**src/rtl/sat_accumulator_pkg.sv**
```systemverilog
// Purpose : shared FSM encoding, saturation rails and clamp helper for sat_accumulator.
// Latency : n/a (types and constants only).
// Backpressure: n/a.
package sat_accumulator_pkg;

  // Frame FSM: ACC collects samples, HOLD presents one result to the consumer.
  typedef enum logic {
    ACC  = 1'b0,
    HOLD = 1'b1
  } state_e;

  localparam logic [7:0] SAT_MAX = 8'h7F;
  localparam logic [7:0] SAT_MIN = 8'h80;

  // On signed overflow both operands share a sign, so the sample's sign
  // alone tells which rail was crossed.
  function automatic logic [7:0] sat_select(input logic       ovf,
                                            input logic       sample_sign,
                                            input logic [7:0] raw_sum);
    logic [7:0] res;
    res = raw_sum;
    if (ovf) begin
      res = sample_sign ? SAT_MIN : SAT_MAX;
    end
    return res;
  endfunction

endpackage

```
**src/rtl/sat_accumulator_adder.sv**
```systemverilog
// Purpose : 8-bit two's-complement ripple-carry adder, carry-in 0, with signed overflow.
// Latency : combinational, zero cycles.
// Backpressure: none; pure function of a and b.
//
// Ports:
//   a, b : 8-bit operands (accumulator and incoming sample)
//   sum  : a + b modulo 256
//   ovf  : signed overflow = carry into MSB XOR carry out of MSB
module sat_accumulator_adder (
  input  logic [7:0] a,
  input  logic [7:0] b,
  output logic [7:0] sum,
  output logic       ovf
);

  logic carry;
  logic carry_into_msb;

  // Carry is rippled through a blocking variable so the chain is a plain
  // sequence of full adders rather than a self-referencing vector.
  always_comb begin
    sum            = '0;
    carry          = 1'b0;
    carry_into_msb = 1'b0;
    for (int i = 0; i < 8; i++) begin
      if (i == 7) begin
        carry_into_msb = carry;
      end
      sum[i] = a[i] ^ b[i] ^ carry;
      carry  = (a[i] & b[i]) | (carry & (a[i] ^ b[i]));
    end
    ovf = carry_into_msb ^ carry;
  end

endmodule

```
**src/rtl/sat_accumulator.sv**
```systemverilog
// Purpose : sums frames of COUNT signed 8-bit samples with saturation and a sticky sat flag.
// Latency : out_valid rises the cycle after the edge accepting the COUNT-th sample.
// Backpressure: HOLD state freezes the result and deasserts in_ready until out_ready.
//
// Ports:
//   clk       : clock, all state updates on the rising edge
//   rst_n     : synchronous active-low reset, highest priority
//   in_valid  : in_data carries a sample
//   in_ready  : block accepts a sample this cycle (state decode only)
//   in_data   : signed 8-bit sample
//   out_valid : out_data/out_sat carry a frame result (state decode only)
//   out_ready : consumer takes the result this cycle
//   out_data  : signed saturated frame sum
//   out_sat   : a saturation event happened somewhere in the frame
module sat_accumulator
  import sat_accumulator_pkg::*;
#(
  parameter int unsigned COUNT = 4,
  parameter int unsigned CW    = 8
) (
  input  logic       clk,
  input  logic       rst_n,
  input  logic       in_valid,
  output logic       in_ready,
  input  logic [7:0] in_data,
  output logic       out_valid,
  input  logic       out_ready,
  output logic [7:0] out_data,
  output logic       out_sat
);

  localparam logic [CW-1:0] LAST_IDX = CW'(COUNT - 1);

  state_e          state_q, state_d;
  logic [7:0]      acc_q, acc_d;
  logic [CW-1:0]   cnt_q, cnt_d;
  logic            sat_flag_q, sat_flag_d;
  logic [7:0]      out_data_q, out_data_d;
  logic            out_sat_q, out_sat_d;

  logic [7:0]      add_sum;
  logic            add_ovf;
  logic [7:0]      sat_sum;
  logic            accept;
  logic            release_res;

  sat_accumulator_adder u_adder (
    .a   (acc_q),
    .b   (in_data),
    .sum (add_sum),
    .ovf (add_ovf)
  );

  // Clamped value; later samples continue from it, so the rail is not sticky.
  assign sat_sum = sat_select(add_ovf, in_data[7], add_sum);

  // Handshake outputs come straight from the state register so that neither
  // in_valid nor out_ready has a combinational path to the other side.
  assign in_ready  = (state_q == ACC);
  assign out_valid = (state_q == HOLD);
  assign out_data  = out_data_q;
  assign out_sat   = out_sat_q;

  assign accept      = in_valid && in_ready;
  assign release_res = out_valid && out_ready;

  always_comb begin
    state_d    = state_q;
    acc_d      = acc_q;
    cnt_d      = cnt_q;
    sat_flag_d = sat_flag_q;
    out_data_d = out_data_q;
    out_sat_d  = out_sat_q;

    unique case (state_q)
      ACC: begin
        if (accept) begin
          acc_d      = sat_sum;
          sat_flag_d = sat_flag_q | add_ovf;
          cnt_d      = cnt_q + CW'(1);
          if (cnt_q == LAST_IDX) begin
            // Result register captures this accept's contribution directly.
            state_d    = HOLD;
            out_data_d = sat_sum;
            out_sat_d  = sat_flag_q | add_ovf;
          end
        end
      end
      HOLD: begin
        // Samples are ignored here; the clear happens on the handshake edge so
        // the next frame starts from zero the cycle in_ready returns.
        if (release_res) begin
          state_d    = ACC;
          acc_d      = '0;
          cnt_d      = '0;
          sat_flag_d = 1'b0;
        end
      end
      default: begin
        state_d = ACC;
      end
    endcase
  end

  always_ff @(posedge clk) begin
    if (!rst_n) begin
      state_q    <= ACC;
      acc_q      <= '0;
      cnt_q      <= '0;
      sat_flag_q <= 1'b0;
      out_data_q <= '0;
      out_sat_q  <= 1'b0;
    end else begin
      state_q    <= state_d;
      acc_q      <= acc_d;
      cnt_q      <= cnt_d;
      sat_flag_q <= sat_flag_d;
      out_data_q <= out_data_d;
      out_sat_q  <= out_sat_d;
    end
  end

endmodule

```
**config.mk**
```make
export PLATFORM = ihp-sg13g2
export DESIGN_NAME = sat_accumulator
export DESIGN_NICKNAME = d
export VERILOG_FILES = /design/src/rtl/sat_accumulator_pkg.sv /design/src/rtl/sat_accumulator_adder.sv /design/src/rtl/sat_accumulator.sv
export SDC_FILE = /design/constraint.sdc
export NUM_CORES = 1
export LEC_CHECK = 0
export BUFFER_PORTS_ARGS = -buffer_cell sg13g2_buf_2
export CAP_MARGIN = 20
export CORE_MARGIN = 20
export CORE_UTILIZATION = 53
export DETAILED_ROUTE_END_ITERATION = 6
export GPL_ROUTABILITY_DRIVEN = 0
export MAX_ROUTING_LAYER = Metal4
export PLACE_DENSITY = 0.78
export SLEW_MARGIN = 40
export SYNTH_ARGS = -nofsm -noshare
export SYNTH_HDL_FRONTEND = slang
export SYNTH_SLANG_ARGS = --single-unit
```
**constraint.sdc**
```tcl
create_clock -name clk -period 1.28 [get_ports clk]
set_input_delay 0.064 -clock clk [delete_from_list [all_inputs] [get_ports clk]]
set_output_delay 0.064 -clock clk [all_outputs]
set_load 0.1 [all_outputs]
```
# Yosys cells after proc, flatten, opt, wreduce, memory -nomap -nowiden
# Cells that the tools add are included.
# W data, S select, Z words.
dict set report word_totals {
  output_inout_bits 11
  in_bits 12
  reg_bits 27
  word_cells 68
}
dict set report classes {
  mux 14
  n_eq_ne 3
  n_bitwise 40
  add_sub_neg 1
  n_reduce_logical 4
}
# operator count
set ops {}
lappend ops {{$mux W8} 5}
lappend ops {{$pmux W8 S2} 2}
lappend ops {{$xor A1 B1 Y1} 16}
lappend ops {{$and A1 B1 Y1} 15}
lappend ops {{$add A8 B1 Y8 const B} 1}
lappend ops {{$eq A8 B2 Y1 const B} 1}
lappend ops {{$or A1 B1 Y1} 8}
lappend ops {{$mux W1} 5}
lappend ops {{$ne A2 B1 Y1 const B} 2}
lappend ops {{$pmux W1 S2} 2}
lappend ops {{$reduce_and A3 Y1} 1}
lappend ops {{$logic_and A1 B1 Y1} 2}
lappend ops {{$reduce_and A2 Y1} 1}
lappend ops {{$not A1 Y1} 1}

# Longest topological paths before layout
# Gate-level depths: netlist of the first run.
dict set report logic_depth {
  word_depth 19
  depth_mapped 10
  mapped_depth_nobuf 7
}

# Cells and area by module
# From an unflattened synthesis of the first run, not the netlist that was laid out.
dict set report unflattened {
  cells_unflattened 180
  hier_area_um2 2888.1
}
# module seq_area_each_um2 area_per_inst_um2 cells_each n_inst
set modules_own_cells {}
lappend modules_own_cells {sat_accumulator 1322.7 2421.9 138 1}
lappend modules_own_cells {sat_accumulator_adder 0.0 466.2 42 1}

# Least setup slack after synthesis of the first run
# Ideal clock, no wire load.
dict set report synth_timing {
  path_kind {register to register}
  from {register state_q, in the netlist out_valid}
  to {register out_data_q[0], in the netlist out_data[0]}
  required_ns 1.154
  setup_slack_ns -0.175
  synth_period_minus_slack_ns 1.455
  setup_ns 0.126
  n_path_buf 1
  stages_incl_launch_ff 7
  arrival_ns 1.330
  cell_sequence {dfrbpq_1 > nor2b_2 > nand3_1 > nor4_1 > buf_1 > o21ai_1 > a21oi_1}
}
dict set report synth_between {
  elab_chain_cells 3
}
# item line_no
set synth_lines {}
lappend synth_lines {{start, declared} sat_accumulator.sv:34} ;# state_e state_q, state_d;
lappend synth_lines {{start signal, assigned} sat_accumulator.sv:114} ;# state_q <= state_d;
lappend synth_lines {{$not A1 Y1 (no source line) (*)} --}
lappend synth_lines {{$logic_and A1 B1 Y1} sat_accumulator.sv:64} ;# assign accept = in_valid && in_ready;
lappend synth_lines {{$reduce_and A3 Y1 (no source line) (*)} --}
lappend synth_lines {{end signal, assigned} sat_accumulator.sv:118} ;# out_data_q <= out_data_d;
lappend synth_lines {{end, declared} sat_accumulator.sv:38} ;# logic [7:0] out_data_q, out_data_d;
# Every way passes the cells marked *; elsewhere a longest branch is shown, timed or not.
# A chain may end at the register's enable or synchronous reset.

# Final worst setup path of the first run
dict set report layout_timing {
  from {register acc_q[1]}
  to {register acc_q[5]}
}
dict set report layout_between {
  elab_chain_cells 19
  word_cells_on_any_way 21
  cone_classes {mux (3); bitwise (18)}
}
# item line_no
set layout_lines {}
lappend layout_lines {{start, declared} sat_accumulator.sv:35} ;# logic [7:0] acc_q, acc_d;
lappend layout_lines {{start signal, assigned} sat_accumulator.sv:108} ;# acc_q <= '0;
lappend layout_lines {{start signal, assigned} sat_accumulator.sv:115} ;# acc_q <= acc_d;
lappend layout_lines {{$xor A1 B1 Y1} sat_accumulator_adder.sv:30} ;# carry = (a[i] & b[i]) | (carry & (a[i] ^ b[i]));
lappend layout_lines {{$and A1 B1 Y1} sat_accumulator_adder.sv:30}
lappend layout_lines {{$or A1 B1 Y1 (*)} sat_accumulator_adder.sv:30}
lappend layout_lines {{$and A1 B1 Y1 (*)} sat_accumulator_adder.sv:30}
lappend layout_lines {{$or A1 B1 Y1 (*)} sat_accumulator_adder.sv:30}
lappend layout_lines {{$and A1 B1 Y1 (*)} sat_accumulator_adder.sv:30}
lappend layout_lines {{$or A1 B1 Y1 (*)} sat_accumulator_adder.sv:30}
lappend layout_lines {{$and A1 B1 Y1 (*)} sat_accumulator_adder.sv:30}
lappend layout_lines {{[... 3 more ...]} --}
lappend layout_lines {{$and A1 B1 Y1} sat_accumulator_adder.sv:30}
lappend layout_lines {{$or A1 B1 Y1} sat_accumulator_adder.sv:30}
lappend layout_lines {{$and A1 B1 Y1} sat_accumulator_adder.sv:30}
lappend layout_lines {{$or A1 B1 Y1} sat_accumulator_adder.sv:30}
lappend layout_lines {{$xor A1 B1 Y1} sat_accumulator_adder.sv:32} ;# ovf = carry_into_msb ^ carry;
lappend layout_lines {{$mux W8 (*)} sat_accumulator_pkg.sv:22} ;# if (ovf) begin
lappend layout_lines {{$mux W8 (*)} sat_accumulator.sv:77} ;# if (accept) begin
lappend layout_lines {{$pmux W8 S2 (*)} sat_accumulator.sv:75} ;# unique case (state_q)
# Every way passes the cells marked *; elsewhere a longest branch is shown, timed or not. The select of a mux whose other input is x is not followed.

==> parameters.txt, run 1 <==
Parameter                              Value

STA
  Setup repair after global routing missed its margin    true
  Time the final worst path needs with I/O delays and setup    around 1.4 ns
  Worst relative slew slack    between 80 and 90%
  Ratio of final minimum period to clock period    107%
  Number of max-fanout violations in the final report    0
  Max Clock Skew    around 0.0064 ns
  Slew at the pin closest to its max-slew limit    0.387 ns
  Final-report max-slew violation count    0
  Number of setup violations in the final report    16
  Timing-limited maximum frequency    732 MHz
  Slack of the critical path    -0.0860 ns
  Final hold violations    0

Synth
  Most used standard cell by instance count after synthesis    sg13g2_nand2_1
  Sequential fraction of the synthesis area    a little over two fifths
  Count of synthesis-stage warnings from yosys    1
  Share of the synthesized area in compound gates (AO/OA/AOI/OAI)    14.4%
  Area fraction in and, or, nand and nor cells after synthesis    about a third
  Synth area leaders    sg13g2_dfrbpq_1 42%, sg13g2_nand2_1 7.5%, sg13g2_a21oi_1 5.5%
  Syn_area_per_cell    ~15 sq um
  Multiplexer area fraction after synthesis    0%
  Dominant synthesized flop cell    sg13g2_dfrbpq_1
  Count of different cell masters after synthesis    33
  Parity-gate share of the synthesized area counting xor and xnor cells    under 10%
  Synthesized instance count    about 210
  Yosys top cell by area    sg13g2_dfrbpq_1
  Area of the mapped netlist    between 3000 and 4000 sq um
  Combinational family with the most area after synthesis    simple AND/OR/NAND/NOR gates
  Share of Yosys cell area claimed by the top area cell type    42.5%
  Most frequent cells after synthesis    32 x sg13g2_nand2_1, 27 x sg13g2_dfrbpq_1, 19 x sg13g2_a21oi_1, 19 x sg13g2_o21ai_1, 16 x sg13g2_nor2_1
  Post-synthesis register bit count    27

Final layout
  Combined area of the multi-input logic cells    around 1700 sq um
  Share of post-route cells with drive strength above 1    ~17%
  Fin cells    between 300 and 400
  Number of filler instances in the final layout    270
  Synthesis-to-layout area growth    27.5%
  Number of diodes added for antenna fixing    0
  Storage element area    ~1300 sq um
  Finished Core Util    72.5%
  Number of nets at the end of the flow    between 300 and 400

Clocking
  Clock edge transition at the registers on the reported setup and hold paths    about 0.05 ns
  Clock sink total    27
  Number of buffers added by the clock tree synthesis step    5
  Maximum level of the CTS H-tree    2
  Insertion delay of the later-clocked pin in the worst-skew pair    around 0.20 ns
  Clock tree from TritonCTS    built
  Longest Clk Path Bufs    2
  CTS hold repair buffers    0
  Clock tree root buffer cell    sg13g2_buf_4

Drt
  DRT Pass-1 Iters    4
  Final antenna-violating net count    0
  Wire length reported by the detailed router    just over 6000 um
  Drc violations    0
  Average wire per cell in the routed design    slightly below 20 um
  Routed via count divided by cell count    5.52
  Count of vias placed by the detailed router    roughly 1700
  Initial detailed-routing violation count    roughly 120

Power and ir drop
  Combinational fraction of design power    about 22%
  Overall Power    2.03 mW
  Switching power    0.466 mW
  Static Leakage    113 nW
  Power per standard cell area    slightly above 500 nW/um^2
  Fraction of power consumed by the clock network    17.1%
  Int Power    around 1.6 mW
  Fraction of power spent switching nets    22.9%
  Worst IR Drop VDD    about 5.6 mV
  Sequential share of power    about three fifths

Critical path
  Critical path cell sequence    a22oi_1, or3_2, a221oi_1, a22oi_1, buf_1, a21oi_2, nand2_1, buf_4, nand4_1
  Beginning of the critical path    acc_q[1]
  Crit path buffers/inverters    2
  Standard cell with the maximum stage delay on the critical path    sg13g2_or3_2
  Top cell family by delay on the critical path    compound AO/OA/AOI/OAI gates
  Kind of start point of the critical path    flip-flop
  Critical path endpoint category    flip-flop
  Setup slack of the worst register-to-register path    -0.09 ns
  Category of the critical setup timing path    flip-flop to flip-flop
  Highest net fanout along the worst path    5
  Most used cell along the critical path    sg13g2_a22oi_1
  Arrival time of data at the critical path endpoint    roughly 1.4 ns
  Crit-path max cell delay    roughly 0.22 ns
  Req. time, crit path    about 1.4 ns
  Startpoint of the worst register-to-register path    acc_q[1]

Floorplanning
  Number of placed I/O pins    23
  Vertical extent of the die    117 um
  Floorplan core area    between 5000 and 6000 sq um
  DIE AREA    between 10000 and 15000 sq um
  Effective utilization at floorplan    between 50% and 60%
  Tap Cells    0
  Die Wd    between 100 and 150 um
  Cell row count    19

GRT
  Metal3 routing resource usage after global routing    about a tenth
  Global-route wire length before repair    approximately 10000 um
  Global-route track usage on Metal4    0%
  Initial antenna violation count    0
  Number of global-route vias before repair    ~1800
  Global router's overall resource usage    roughly 8.8%
  Pin count of the biggest net entering global routing    9
  Metal2 global-route usage    ~17%
  Congestion Overflow GR    0
  Layer with the highest usage after global routing    Metal2

Min path
  Origin of the worst min-delay path    rst_n
  Classification of the worst-slack hold path    input port to flip-flop

Run status
  Violated checks    setup timing
  Run status    finished with violations

Run
  Max cap viols    0

Placement
  Placed cell count    300
  Pre-CTS setup slack    -0.0724 ns
  HPWL Detailed    between 4000 and 5000 um
  Count of buffers inserted at the top-level ports    22
[kinds of logic after synthesis]
family,Yosys count
buf+inv,15
other cells,1
simple gates,108
compound gates,46
flops,27
xor+xnor,16
[flip-flops by register name, indices dropped and copies added (netlist names)]
signal      flops
out_data        8
acc_q           8
cnt_q           8
out_valid       1
out_sat         1
sat_flag_q      1
[layout make-up]
type / instances / area share (%)
clock buffer: 7 / 2.19
clock inverter: 1 / 0.137
inverter: 9 / 1.23
multi-input combinational: 170 / 42.9
sequential: 27 / 33.4
tie: 27 / 4.93
timing repair buffer: 70 / 15.2
[worst register-to-register path: stages, from the launching register on]
cell	delay, ns
sg13g2_dfrbpq_2	0.20
sg13g2_a22oi_1	0.11
sg13g2_or3_2	0.22
sg13g2_a221oi_1	0.15
sg13g2_a22oi_1	0.12
sg13g2_buf_1	0.11
sg13g2_a21oi_2	0.13
sg13g2_nand2_1	0.07
sg13g2_buf_4	0.09
sg13g2_nand4_1	0.05
[per-stage QoR]
step / hold slack [ns] / TNS [ns] / area (sq um)
after floorplan: 0.150 / 0 / 3310
after global placement: 0.261 / -0.608 / 3790
after detailed placement: 0.264 / -0.559 / 3790
final: 0.0564 / -1.07 / 3970
after global routing: 0.0533 / -3.08 / 3970
after CTS: 0.0467 / -0.263 / 3950
[cell usage in the layout, fill, tap and decap left out, drive strengths merged]
cell    Yosys  layout
nand2b      3       3
nor3        8       8
nand3b      2       2
nor4        1       1
o21ai      19      19
and4        3       3
or2         4       4
xor2        6       6
a21o        2       2
nand2      34      34
a22oi       2       2
tiehi       1      27
or3         1       1
dfrbpq     27      27
nor2b       4       4
a221oi      4       4
or4         3       3
xnor2      10      10
nor2       17      17
a21oi      19      19
buf         6      77
nand4       9       9
and3        4       4
and2        5       5
inv         9      10
nand3      10      10
[power by group through the flow]
stage	Clock, mW	Sequential (mW)	Combinational [mW]
after floorplan	0	1.27	0.251
after global placement	0	1.25	0.412
after detailed placement	0	1.25	0.414
after CTS	0.358	1.23	0.437
after global routing	0.386	1.24	0.500
final	0.348	1.23	0.452
[worst paths after layout]
path	end	cells after the start
worst min register to register	acc_q[7]	2
worst max-delay path	acc_q[5]	9
worst max register to register	acc_q[5]	9
worst min-delay path	acc_q[4]	3
[repair_timing]
item	CTS	global route
setup buffers	2	1
endpoints found under the hold margin	0	0
cloned	0	0
gates resized for setup	11	3
setup endpoints to repair	16	18
pin swaps	16	9
[routing by layer]
metal / share of wire (%) / routed length, um
Metal2: 55 / 3310
Metal3: 42 / 2520
Metal4: 3.8 / 232
Metal5: 0 / 0
(Power assumes the default switching activity.)
==> run 2, diff against run 1 <==
--- a/config.mk
+++ b/config.mk
@@ -7,8 +7,10 @@
 export LEC_CHECK = 0
 export BUFFER_PORTS_ARGS = -buffer_cell sg13g2_buf_2
 export CAP_MARGIN = 20
+export CORE_ASPECT_RATIO = 1.1
 export CORE_MARGIN = 20
 export CORE_UTILIZATION = 53
+export CTS_BUF_LIST = sg13g2_buf_8
 export DETAILED_ROUTE_END_ITERATION = 6
 export GPL_ROUTABILITY_DRIVEN = 0
 export MAX_ROUTING_LAYER = Metal4
==> run 2 against run 1 <==
  * Highest routed layer unchanged
  * The flow still finishes with violations (setup timing)
  * Die area hardly changed
  * First-iteration DRC count is 6.9% lower
  * Critical endpoint is now out_data[1]
  * Clock skew is 0.0029 ns lower
==> parameters.txt, run 2 (synthesized netlist as in run 1, its figures left out) <==
Parameter                              Value

Final layout
  Most common cell after layout, fill and taps aside    sg13g2_buf_1
  Area of all placed cells without fillers    around 4100 sq um
  Leading cell types in the layout, fill and taps excluded    40 x sg13g2_buf_1, 27 x sg13g2_tiehi, 27 x sg13g2_buf_2
  Finished Core Util    between 70% and 80%
  Number of diodes added for antenna fixing    0
  Number of nets at the end of the flow    between 300 and 400
  Share of post-route cells with drive strength above 1    roughly a fifth
  Synthesis-to-layout area growth    30.9%

STA
  Worst relative slew slack    approximately 85%
  Max Clock Skew    roughly 0.0035 ns
  Slew at the pin closest to its max-slew limit    between 0.3 and 0.4 ns
  Slack of the critical path    -0.153 ns
  Setup repair after global routing missed its margin    true
  Setup TNS    -2.02 ns
  Number of setup violations in the final report    18
  Ratio of final minimum period to clock period    112%
  Timing-limited maximum frequency    approximately 700 MHz
  Time the final worst path needs with I/O delays and setup    about 1.4 ns
  Number of max-fanout violations in the final report    0
  Final hold violations    0
  Final-report max-slew violation count    0

Drt
  Count of vias placed by the detailed router    1799
  Initial detailed-routing violation count    between 100 and 150
  Average wire per cell in the routed design    between 20 and 25 um
  Routed Metal3 length    about 2700 um
  Final antenna-violating net count    0
  DRT Pass-1 Iters    4
  Drc violations    0
  Metal2 wire length    3600 um
  Routed via count divided by cell count    approximately 5.8
  Wire length reported by the detailed router    between 6000 and 7000 um
  Routed wl Metal4    roughly 170 um

GRT
  Global router's overall resource usage    under 10%
  Global-route wire length before repair    about 11000 um
  Initial antenna violation count    0
  Pin count of the biggest net entering global routing    9
  Number of global-route vias before repair    roughly 1800
  Congestion Overflow GR    0

Critical path
  Req. time, crit path    about 1.3 ns
  Standard cell with the maximum stage delay on the critical path    sg13g2_or3_2
  Kind of start point of the critical path    flip-flop
  Crit path buffers/inverters    3
  Critical path endpoint category    flip-flop
  Arrival time of data at the critical path endpoint    between 1 and 1.5 ns
  Crit-path max cell delay    about 0.20 ns
  Critical path cell sequence    a22oi_1, or3_2, a221oi_1, a22oi_1, buf_2, a21oi_2, buf_2, nor2b_2, buf_8, a21oi_2
  Category of the critical setup timing path    flip-flop to flip-flop
  Top cell family by delay on the critical path    compound AO/OA/AOI/OAI gates
  Highest net fanout along the worst path    7

Power and ir drop
  Worst IR Drop VDD    roughly 11 mV
  Power per standard cell area    between 500 and 600 nW/um^2
  Static Leakage    107 nW

Floorplanning
  Die Wd    around 110 um
  Vertical extent of the die    around 120 um
  Cell row count    20
  Floorplan core area    ~5500 sq um
  Number of placed I/O pins    23
  Effective utilization at floorplan    56.9%
  DIE AREA    roughly 14000 sq um
  Tap Cells    0

Clocking
  Maximum level of the CTS H-tree    2
  Clock edge transition at the registers on the reported setup and hold paths    around 0.030 ns
  CTS hold repair buffers    0
  Longest Clk Path Bufs    2
  Number of buffers added by the clock tree synthesis step    5
  Insertion delay of the later-clocked pin in the worst-skew pair    0.14 ns
  Clock tree from TritonCTS    built
  Clock sink total    27
  Clock tree root buffer cell    sg13g2_buf_8

Run
  Max cap viols    0

Min path
  Classification of the worst-slack hold path    input port to flip-flop

Run status
  Run status    finished with violations
  Violated checks    setup timing

Placement
  Post-DP Area    ~3700 sq um
  HPWL Detailed    5000 um
  Count of buffers inserted at the top-level ports    22
  Pre-CTS setup slack    -0.132 ns
run 2: cell count changes in the layout (fill, tap and decap cells not counted), moves of 5 or more:
cell / before / now
sg13g2_a21oi_1: 17 / 10
sg13g2_a21oi_2: 2 / 9
sg13g2_buf_4: 7 / 2
sg13g2_buf_8: 2 / 7
run 2: through the flow:
step,cells,power [mW],hold WS (ns)
floorplan,239,1.52,0.150
global placement,294,1.65,0.253
detailed placement,294,1.65,0.254
CTS,308,2.19,0.100
global route,312,2.30,0.107
finish,312,2.21,0.111
run 2: final cells by class:
class,count,area [sq um]
Clock buffer,5,118
Multi-Input combinational cell,170,1760
Clock inverter,3,16.3
Inverter,9,49.0
Fill cell,275,1400
Tie cell,27,196
Timing Repair Buffer,71,611
Sequential cell,27,1330
run 2: timing repair:
action                     4_1_cts  5_1_grt
gates resized for setup         14       11
setup endpoints to repair       16       18
setup buffers                    7        4
pin swaps                       18       11
run 2: worst min-delay path: cells and delay by family:
family                 cells  cell delay (ns)
AO/OA/AOI/OAI              1             0.03
AND/OR/NAND/NOR            1             0.05
buffers and inverters      1             0.08
run 2: report_power, final:
part	switching, mW	internal (mW)
Combinational	0.272	0.196
Clock	0.206	0.296
Sequential	0.0286	1.21
Total	0.507	1.70
run 2: final timing paths:
check / from / to / slack, ns / cells after the start
min reg2reg: acc_q[7] / acc_q[7] / 0.30 / 2
min: rst_n / acc_q[4] / 0.11 / 3
max reg2reg: acc_q[1] / out_data[1] / -0.15 / 10
max: acc_q[1] / out_data[1] / -0.15 / 10
run 2: metal layers:
layer | up-vias | GRT usage (%) | part of all wire [%]
Metal1 | 938 | - | -
Metal2 | 829 | 18.2 | 56
Metal3 | 32 | 10.3 | 42
Metal4 | 0 | 0 | 2.7
Metal5 | - | - | 0
==> run 3, diff against run 2 <==
--- a/config.mk
+++ b/config.mk
@@ -10,7 +10,7 @@
 export CORE_ASPECT_RATIO = 1.1
 export CORE_MARGIN = 20
 export CORE_UTILIZATION = 53
-export CTS_BUF_LIST = sg13g2_buf_8
+export CTS_BUF_LIST = sg13g2_buf_16
 export DETAILED_ROUTE_END_ITERATION = 6
 export GPL_ROUTABILITY_DRIVEN = 0
 export MAX_ROUTING_LAYER = Metal4
==> run 3 against run 2 <==
  * The run still ends with setup timing unresolved
  * Power up 15%
  * Global-route usage up 0.17 points
  * Core utilization up 2.4 points
  * Critical endpoint unchanged
  * Largest cell class unchanged
==> parameters.txt, run 3 (synthesized netlist as in run 1, its figures left out) <==
Parameter                              Value

Run status
  Run status    finished with violations
  Violated checks    setup timing

Drt
  Average wire per cell in the routed design    roughly 21 um
  DRT Pass-1 Iters    4
  Routed Metal3 length    2730 um
  Final antenna-violating net count    0
  Initial detailed-routing violation count    107
  Drc violations    0
  Metal2 wire length    3510 um
  Routed via count divided by cell count    5.86
  Count of vias placed by the detailed router    1840
  Routed wl Metal4    between 300 and 400 um
  Wire length reported by the detailed router    between 6000 and 7000 um

Clocking
  Number of buffers added by the clock tree synthesis step    5
  CTS hold repair buffers    0
  Maximum level of the CTS H-tree    2
  Insertion delay of the later-clocked pin in the worst-skew pair    around 0.13 ns
  Clock tree from TritonCTS    built
  Clock sink total    27
  Clock edge transition at the registers on the reported setup and hold paths    around 0.02 ns
  Clock tree root buffer cell    sg13g2_buf_16
  Longest Clk Path Bufs    2

GRT
  Metal2 global-route usage    around a fifth
  Initial antenna violation count    0
  Congestion Overflow GR    0
  Global router's overall resource usage    between 9 and 10%
  Global-route track usage on Metal4    0%
  Number of global-route vias before repair    between 1500 and 2000
  Global-route wire length before repair    approximately 11000 um
  Layer with the highest usage after global routing    Metal2
  Pin count of the biggest net entering global routing    9
  Metal3 routing resource usage after global routing    between 10% and 20%

Critical path
  Arrival time of data at the critical path endpoint    approximately 1.4 ns
  Critical path endpoint category    flip-flop
  Worst reg2reg path depth    10
  Category of the critical setup timing path    flip-flop to flip-flop
  Highest net fanout along the worst path    7
  Kind of start point of the critical path    flip-flop
  Req. time, crit path    1.29 ns

Final layout
  Share of post-route cells with drive strength above 1    roughly 22%
  Synthesis-to-layout area growth    35.1%
  Fin cells    approximately 310
  Number of nets at the end of the flow    roughly 330
  Finished Core Util    76.8%
  Leading cell types in the layout, fill and taps excluded    38 x sg13g2_buf_1, 31 x sg13g2_buf_2, 29 x sg13g2_nand2_1
  Number of diodes added for antenna fixing    0
  Most common cell after layout, fill and taps aside    sg13g2_buf_1
  Area of all placed cells without fillers    approximately 4200 sq um

STA
  Time the final worst path needs with I/O delays and setup    1.42 ns
  Post-route worst hold slack    between 0.1 and 0.15 ns
  Timing-limited maximum frequency    703 MHz
  Worst relative slew slack    about 84%
  Final-report max-slew violation count    0
  Ratio of final minimum period to clock period    111%
  Max Clock Skew    ~0.0018 ns
  Setup TNS    -2.09 ns
  Setup repair after global routing missed its margin    true
  Number of setup violations in the final report    18
  Final hold violations    0
  Number of max-fanout violations in the final report    0
  Slack of the critical path    -0.143 ns
  Slew at the pin closest to its max-slew limit    0.398 ns

Placement
  Post-DP Area    ~3700 sq um
  Placed cell count    between 200 and 300
  Pre-CTS setup slack    -0.132 ns
  Count of buffers inserted at the top-level ports    22
  HPWL Detailed    about 5000 um

Floorplanning
  DIE AREA    13600 sq um
  Effective utilization at floorplan    between 50% and 60%
  Die Wd    113 um
  Floorplan core area    5480 sq um
  Vertical extent of the die    120 um
  Number of placed I/O pins    23
  Tap Cells    0
  Cell row count    20

Power and ir drop
  Static Leakage    between 100 and 150 nW
  Overall Power    around 2.5 mW
  Power per standard cell area    604 nW/um^2
  Worst IR Drop VDD    approximately 4.9 mV

Min path
  Classification of the worst-slack hold path    input port to flip-flop
  Cell depth of the worst min-delay path    3

Run
  Max cap viols    0
[run 3: cell types whose count changed in the layout (fill, tap and decap cells not counted), moves of 3 or more]
cell            delta
sg13g2_nand2_2     -3
sg13g2_buf_8       -5
sg13g2_buf_16      +5
sg13g2_buf_2       +4
sg13g2_nand2_1     +3
[run 3: worst max-delay path, stage by stage, from the launching register on]
cell             delay, ns
sg13g2_dfrbpq_2       0.19
sg13g2_a22oi_1        0.12
sg13g2_or3_2          0.21
sg13g2_a221oi_1       0.13
sg13g2_a22oi_1        0.13
sg13g2_buf_2          0.11
sg13g2_a21oi_2        0.09
sg13g2_buf_2          0.11
sg13g2_nor2b_2        0.04
sg13g2_buf_8          0.09
sg13g2_a21oi_2        0.07
[run 3: report_power, final]
group	switching, mW	internal [mW]	total [mW]
logic	0.277	0.199	0.475
clock network	0.246	0.576	0.822
registers	0.0282	1.22	1.24
total	0.551	1.99	2.54
[run 3: final timing paths]
kind	startpoint	to	slack [ns]
max	acc_q[1]	out_data[1]	-0.14
min	rst_n	acc_q[4]	0.15
max reg2reg	acc_q[1]	out_data[1]	-0.14
min reg2reg	acc_q[7]	acc_q[7]	0.30
[run 3: cell type report]
type,instances,area [sq um]
multi-input cells,170,1760
flip-flops and latches,27,1330
fillers,255,1270
repair buffers,73,633
clock buffers,5,227
tie cells,27,196
inverters,9,49.0
clock inverters,3,16.3
[run 3: timing repair]
item | CTS | global route
resized for setup | 16 | 13
pin swaps | 17 | 12
setup buffers | 7 | 7
setup endpoints to repair | 16 | 18
[run 3: layer usage]
layer | vias to the layer above | share of wire, %
Metal5 | - | 0
Metal4 | 0 | 5.8
Metal3 | 49 | 41
Metal2 | 849 | 53
Metal1 | 942 | -
